[src/rtl/prog_pkg.sv]
// Shared encoding definitions for the program encoder and the control decoder:
// opcode enum, field widths and the opcode legality helper.
package prog_pkg;

  localparam int OPW  = 4;
  localparam int ARGW = 5;
  localparam int IW   = OPW + ARGW;

  typedef enum logic [OPW-1:0] {
    OP_LOAD   = 4'h0,
    OP_STORE  = 4'h1,
    OP_XOR    = 4'h2,
    OP_BNE    = 4'h3,
    OP_ADD    = 4'h4,
    OP_MV     = 4'h5,
    OP_LSHIFT = 4'h6,
    OP_RSHIFT = 4'h7,
    OP_LOADI  = 4'h8,
    OP_PARI   = 4'h9,
    OP_HALT   = 4'hA,
    OP_OR     = 4'hB,
    OP_SUB    = 4'hC
  } op_t;

  typedef enum logic [1:0] {
    ST_IDLE,
    ST_LOAD,
    ST_DONE,
    ST_ERR
  } state_t;

  // Codes above OP_SUB have no instruction behind them.
  function automatic logic op_legal(op_t op);
    return op <= OP_SUB;
  endfunction

endpackage

[src/rtl/prog_encoder.sv]
// Packs (opcode, operand) tokens into 9-bit words and streams them to the
// instruction-memory write port. Optional operand checking: PROG_ENCODER_ARGCHK_EN.
module prog_encoder
  import prog_pkg::*;
#(
  parameter int DEPTH = 1024,
  parameter int AW    = $clog2(DEPTH)
) (
  input  logic          Clk,
  input  logic          Reset,
  input  logic          start,
  input  logic          in_valid,
  output logic          in_ready,
  input  logic [3:0]    in_op,
  input  logic [4:0]    in_arg,
  output logic          imem_we,
  output logic [AW-1:0] imem_addr,
  output logic [IW-1:0] imem_wdata,
  output logic          done,
  output logic          err,
  output logic [AW:0]   prog_len
);

  state_t        state;
  logic [AW-1:0] cnt;
  op_t           op;
  logic          accept;
  logic          is_halt;
  logic          at_last;
  logic          legal;

  assign op       = op_t'(in_op);
  assign in_ready = (state == ST_LOAD) && !start;
  assign accept   = in_valid && in_ready;
  assign is_halt  = (op == OP_HALT);
  assign at_last  = (cnt == AW'(DEPTH - 1));

  // NOTE: every variable driven here gets a value first, so no latch is inferred.
  always_comb begin
    legal = op_legal(op);
`ifdef PROG_ENCODER_ARGCHK_EN
    if (is_halt && (in_arg != '0))
      legal = 1'b0;
    if (((op == OP_LSHIFT) || (op == OP_RSHIFT)) && (in_arg > 5'd8))
      legal = 1'b0;
`else
    legal = legal;
`endif
  end

  // NOTE: sequential state uses non-blocking assignments only; reset is
  // synchronous, so it is tested inside the clocked block rather than listed.
  always_ff @(posedge Clk) begin
    if (Reset) begin
      state      <= ST_IDLE;
      cnt        <= '0;
      imem_we    <= 1'b0;
      imem_addr  <= '0;
      imem_wdata <= '0;
      done       <= 1'b0;
      err        <= 1'b0;
      prog_len   <= '0;
    end else begin
      imem_we <= 1'b0;
      if (start) begin
        state    <= ST_LOAD;
        cnt      <= '0;
        prog_len <= '0;
        done     <= 1'b0;
        err      <= 1'b0;
      end else if (accept) begin
        // The last address is kept for HALT so every program can terminate.
        if (!legal || (at_last && !is_halt)) begin
          state <= ST_ERR;
          err   <= 1'b1;
        end else begin
          imem_we    <= 1'b1;
          imem_addr  <= cnt;
          imem_wdata <= {in_op, in_arg};
          prog_len   <= prog_len + (AW+1)'(1);
          if (!at_last)
            cnt <= cnt + AW'(1);
          if (is_halt) begin
            state <= ST_DONE;
            done  <= 1'b1;
          end
        end
      end
    end
  end

endmodule

[config.mk]
export PLATFORM = asap7
export DESIGN_NAME = prog_encoder
export DESIGN_NICKNAME = d
export VERILOG_FILES = /design/src/rtl/prog_pkg.sv /design/src/rtl/prog_encoder.sv
export SDC_FILE = /design/constraint.sdc
export NUM_CORES = 1
export LEC_CHECK = 0
export ABC_AREA = 1
export BUFFER_PORTS_ARGS = -buffer_cell BUFx2_ASAP7_75t_R
export CAP_MARGIN = 20
export CORE_ASPECT_RATIO = 1.5
export CORE_MARGIN = 1
export CORE_UTILIZATION = 52
export CORNER = WC
export CTS_BUF_LIST = BUFx8_ASAP7_75t_R
export CTS_CLUSTER_SIZE = 25
export DETAILED_ROUTE_END_ITERATION = 12
export PLACE_DENSITY = 0.79
export SKIP_LAST_GASP = 1
export SLEW_MARGIN = 10
export SYNTH_ARGS = -nofsm -noshare
export SYNTH_HDL_FRONTEND = slang
export SYNTH_SLANG_ARGS = --single-unit
[constraint.sdc]
# times in ps, capacitances in fF
create_clock -name Clk -period 384 [get_ports Clk]
set_input_delay 19.2 -clock Clk [delete_from_list [all_inputs] [get_ports Clk]]
set_output_delay 19.2 -clock Clk [all_outputs]
set_load 0.5 [all_outputs]
==> results of run 1 <==
-- report_power, final --
part / switching (uW) / leakage [uW] / total, uW / internal, uW
logic: 12.2 / 0.459 / 24.1 / 11.4
clock network: 37.0 / 0.0193 / 73.8 / 36.8
registers: 1.28 / 0.115 / 114 / 112
-- layer usage --
metal	routed length (um)	share of wire, %
M7	0	0
M6	0	0
M5	37	6.1
M4	27	4.5
M3	336	56
M2	201	33
-- cell usage in the layout, fill, tap and decap left out --
| master | instances |
|---|---|
| BUFx2 | 89 |
| DFFHQNx1 | 45 |
| INVx1 | 42 |
| NOR2x1 | 36 |
| AOI21x1 | 17 |
| AOI211x1 | 16 |
| NAND2x1 | 14 |
| OA21x2 | 13 |
| OAI21x1 | 10 |
| NAND3x1 | 9 |
| AND3x1 | 8 |
| BUFx3 | 7 |
| XOR2x2 | 6 |
| NOR2x2 | 5 |
| AO21x1 | 5 |
| BUFx8 | 5 |
| BUFx6f | 5 |
| NAND2x2 | 4 |
| INVx2 | 4 |
| AND2x2 | 4 |
| BUFx12f | 3 |
| OR2x2 | 2 |
| OR3x1 | 2 |
| NOR3x2 | 1 |
| OA211x2 | 1 |
| NAND3x2 | 1 |
| AND4x1 | 1 |
| INVx4 | 1 |
-- worst paths after layout --
check	startpoint	to	slack (ps)
hold reg to reg	done	done	80
hold / removal	in_arg[3]	imem_wdata[3]	9
setup / recovery	state[0]	imem_addr[9]	3
setup reg to reg	state[0]	imem_addr[9]	3
-- through the flow --
step                TNS (ps)  setup WS [ps]
finish                     0          3.068
global route          -226.0         -14.12
CTS                        0         0.9246
detailed placement         0         0.9069
global placement           0          6.903
floorplan             -357.1         -29.54
-- flip-flops by register name, summed over array words and instances (netlist names) --
signal	count
imem_we	1
err	1
done	1
imem_addr	10
imem_wdata	9
cnt	10
state	2
prog_len	11
-- area by class of cell --
| class | instances | area (sq um) |
|---|---|---|
| multi-input cells | 155 | 18.01 |
| well taps | 72 | 2.100 |
| clock inverters | 3 | 0.2041 |
| inverters | 44 | 1.954 |
| clock buffers | 5 | 0.8748 |
| flip-flops and latches | 45 | 13.12 |
| fillers | 322 | 18.63 |
| repair buffers | 104 | 8.617 |
-- cell usage after synthesis --
cell	instances	area, sq um
NAND2x1	15	1.312
AOI21x1	17	1.983
NAND3x1	10	1.604
AOI211x1	16	2.799
OA21x2	13	1.327
OA211x2	1	0.1166
NOR3x2	1	0.2916
AO21x1	5	0.4374
NOR2x1	38	3.324
DFFHQNx1	45	13.12
XOR2x2	6	0.9623
BUFx6f	3	0.4374
BUFx2	3	0.2187
NAND2x2	3	0.4374
OR2x2	2	0.1750
NOR2x2	3	0.4374
INVx2	1	0.05832
OAI21x1	10	1.166
OR3x1	2	0.1750
BUFx3	5	0.4374
AND2x2	4	0.3499
AND3x1	8	0.6998
AND4x1	1	0.1021
INVx1	43	1.881
-- kinds of logic after synthesis --
| group | synth area share [%] |
|---|---|
| buffers and inverters | 8.958 |
| flip-flops | 38.76 |
| AND/OR/NAND/NOR | 26.31 |
| AO/OA/AOI/OAI | 23.13 |
| XOR/XNOR | 2.842 |
-- worst register-to-register path, stage by stage, from the launching register on --
cell and delay (ps):
DFFHQNx1 78, INVx1 26, AND3x1 56, NAND2x2 28
INVx2 40, NAND2x2 30, BUFx6f 41, BUFx12f 32
AOI211x1 24
-- repair_timing --
item / in CTS / in global routing
cloned: 0 / 2
hold buffers: 10 / 0
setup buffers: 2 / 9
endpoints found under the hold margin: 10 / 0
resized for setup: 0 / 11
pin swaps: 4 / 4
setup endpoints to repair: 5 / 34
==> results.toml, run 1 <==
[logic_synthesis]
syn-cell-area_sq_um = 33.86
ys_warn_count = 1
yosysUniqueCellTypes = 24
avgSynthCellArea_sq_um = 0.1328
synthesis.nets = 268
synth-seq-cells = 45
synthCells = 255
synth_seq_area_share_pct = 38.76

[timing]
whs_ps = 8.911
timing.slew.headroom_pct = 44.87
post-route-min-period_ps = 380.9
rsz0062_at_grt = "true"
worstMarginPinSlew_ps = 176.4
setup_viol = 0
layout_worst_path_cycle_share_pct = 99.20
drv_slew = 0
finalClockSkew_ps = 3.951
hold_violations = 0
fmax_mhz = 2625

[drt]
wl_per_cell_um = 1.409
route.detailed.drc = 0
vias = 2313
antenna_left = 0
vias_per_cell = 5.404
dr.pass1.iters = 3
drt_iter0_markers = 19
wirelength_um = 603

[cts]
numCtsBuffers = 5
clkTransAtPathRegs_ps = 26
clock_latency_ps = 69
cts_sinks = 45
cts_buffer_depth = 2
cts_root_buf = "BUFx8"
tritoncts = "built"
cts_max_level = 2

[status]
status = "finished clean"

[floorplan]
coreArea_sq_um = 63.51
initial_core_util_pct = 53.31
die-area_sq_um = 102.0
die_w_um = 8.588
rows = 36
die_h_um = 11.88
io_pins = 47

[place]
dpl.cell_count = 397
post_dp_cell_area_sq_um = 41.45
dp_hpwl_um = 466.5
place_congestion = 0.5161
numPortBuffers = 46

[critical_path]
worst_path_most_repeated_cell = "NAND2x2"
end_kind = "flip-flop"
worstRegToRegCells = 8
path_class = "reg2reg"
cp_slowest_cell = "DFFHQNx1"
path_delay_family = "buffers and inverters"
critical_path_buf_inv_count = 4
cp_data_required_time_ps = 427
arrival_ps = 423
cp.depth = 8
critPathMaxFanout = 8
max_stage_delay_ps = 78
start_kind = "flip-flop"
cp_cell_sequence = "INVx1 -> AND3x1 -> NAND2x2 -> INVx2 -> NAND2x2 -> BUFx6f -> BUFx12f -> AOI211x1"

[hold_path]
hold_class = "in2reg"
hold-path-cell-count = 4

[power]
finalPower_uw = 211.5
p_leak_uw = 0.5932
irDropWorstVdd_mv = 1.567
p_per_area_mw_per_mm2 = 4713

[layout]
drive_above_1_share_pct = 42.42
antenna_cells = 0
final_cells = 428
final_cell_area_sq_um = 44.88
finalNetCount = 368
fin_util_pct = 70.66
area_growth_pct = 32.56

[grt]
grt.total_usage_pct = 7.539
grt_pass1_vias = 2327
grt_pass1_wl_um = 980
grt_max_degree = 22
grtUsagem4_pct = 2.566
m2_usage_pct = 13.39
grt_util_m3_pct = 17.37
top_usage_layer = "M3"
overflow = 0

[flow_run]
drv_cap = 0
Power figures use the tool's default switching activity.
==> run 2, diff against run 1 <==
SETUP_SLACK_MARGIN = 40.0   (was default)
==> results.toml, run 2 (same netlist as run 1, synthesis figures left out) <==
[status]
status = "finished clean"

[grt]
grt.total_usage_pct = 8.129
grt_pass1_vias = 2429
grt_max_degree = 22
overflow = 0
grt_pass1_wl_um = 1057

[timing]
hold_violations = 0
worst_slack_ps = 0.7066
fmax_mhz = 2609
worstMarginPinSlew_ps = 183.0
drv_slew = 0
post-route-min-period_ps = 383.3
setup_viol = 0
rsz0062_at_grt = "true"
finalClockSkew_ps = 4.651
layout_worst_path_cycle_share_pct = 99.82
timing.slew.headroom_pct = 42.83

[critical_path]
path_class = "reg2reg"
cp_slowest_cell = "DFFHQNx1"
cp_data_required_time_ps = 427
start_kind = "flip-flop"
critPathMaxFanout = 10
critical_path_buf_inv_count = 2
cp_cell_sequence = "NOR2x2 -> NAND2x2 -> NOR3x2 -> AOI21x1 -> NAND2x2 -> BUFx6f -> BUFx2 -> NAND2x1 -> AOI21x1"
end_kind = "flip-flop"
max_stage_delay_ps = 96
path_delay_family = "simple AND/OR/NAND/NOR gates"
regToRegSetupSlack_ps = 0.7
arrival_ps = 426

[cts]
clock_latency_ps = 70
cts_max_level = 2
cts_root_buf = "BUFx8"
cts_sinks = 45
cts_buffer_depth = 2
clkTransAtPathRegs_ps = 27
numCtsBuffers = 5
tritoncts = "built"

[floorplan]
io_pins = 47
coreArea_sq_um = 63.51
die_w_um = 8.588
rows = 36
die_h_um = 11.88
initial_core_util_pct = 53.31
die-area_sq_um = 102.0

[power]
irDropWorstVdd_mv = 2.051
finalPower_uw = 211.9
p_leak_uw = 0.6002
p_per_area_mw_per_mm2 = 4694

[layout]
largest_reg_flops = 11
most-common-layout-cells = "BUFx2, DFFHQNx1, INVx1"
final_cell_area_sq_um = 45.15
fin_util_pct = 71.10
top_register = "prog_len"
drive_above_1_share_pct = 43.02
antenna_cells = 0
area_growth_pct = 33.38
biggestRegsByFlops = "prog_len x11, cnt x10, imem_addr x10"
finalNetCount = 370
final_common_cell = "BUFx2"

[drt]
vias = 2405
wirelength_um = 637
vias_per_cell = 5.593
route.detailed.drc = 0
dr.pass1.iters = 3
antenna_left = 0
drt_iter0_markers = 43
wl_per_cell_um = 1.481

[place]
post_dp_cell_area_sq_um = 41.35
dp_hpwl_um = 471.1
numPortBuffers = 46
post-place-ws_ps = -13.65
place_congestion = 0.5482

[hold_path]
hold_class = "in2reg"

[flow_run]
drv_cap = 0
[run 2: cell count changes in the layout (fill, tap and decap cells not counted), sizes merged]
| cell | previous run | this run |
|---|---|---|
| BUF | 109 | 111 |
[run 2: area by class of cell]
cell class / count / area (sq um)
clock buffer: 5 / 0.8748
fill: 327 / 18.36
multi-input combinational: 155 / 18.12
sequential: 45 / 13.12
inverter: 44 / 1.939
clock inverter: 3 / 0.2041
timing repair buffer: 106 / 8.792
tap: 72 / 2.100
[run 2: path summary, 6_finish.rpt]
| kind | start | endpoint | depth (start not counted) |
|---|---|---|---|
| worst max-delay path | cnt[0] | imem_addr[7] | 9 |
| worst min-delay path | in_arg[4] | imem_wdata[4] | 4 |
| worst max register to register | cnt[0] | imem_addr[7] | 9 |
| worst min register to register | done | done | 1 |
[run 2: timing repair]
item | CTS | global route
hold buffers | 10 | 0
gates cloned | 1 | 0
setup buffers | 9 | 4
endpoints found under the setup margin | 42 | 43
resized for setup | 15 | 6
hold endpoints to repair | 10 | 0
pin swaps | 11 | 5
[run 2: worst min-delay path, delay by kind of cell]
kind                   cells  cell delay [ps]
buffers and inverters      2               50
and+or+nand+nor            1               16
AOI/OAI and AO/OA          1               15
[run 2: report_power, final]
group	leakage (uW)	switching [uW]	internal, uW
Sequential	0.115	1.30	112
Clock	0.0193	36.7	36.9
Combinational	0.466	12.6	11.5
Total	0.600	50.6	161
[run 2: per-stage QoR]
step / hold WS (ps) / TNS, ps / cells
floorplan: 27.32 / -357.1 / 255
global placement: 59.26 / -69.02 / 398
detailed placement: 60.86 / -98.58 / 398
CTS: 8.553 / 0 / 426
global route: 7.770 / -339.9 / 430
finish: 9.322 / 0 / 430
[run 2: metal layers]
metal	GRT usage [%]	share of wire (%)	up-vias	wire [um]
M1	-	-	1013	-
M2	14.61	35	1279	223
M3	18.59	53	77	340
M4	2.448	4.4	36	28
M5	3.786	6.9	0	44
M6	0	0	0	0
M7	0	0	-	0
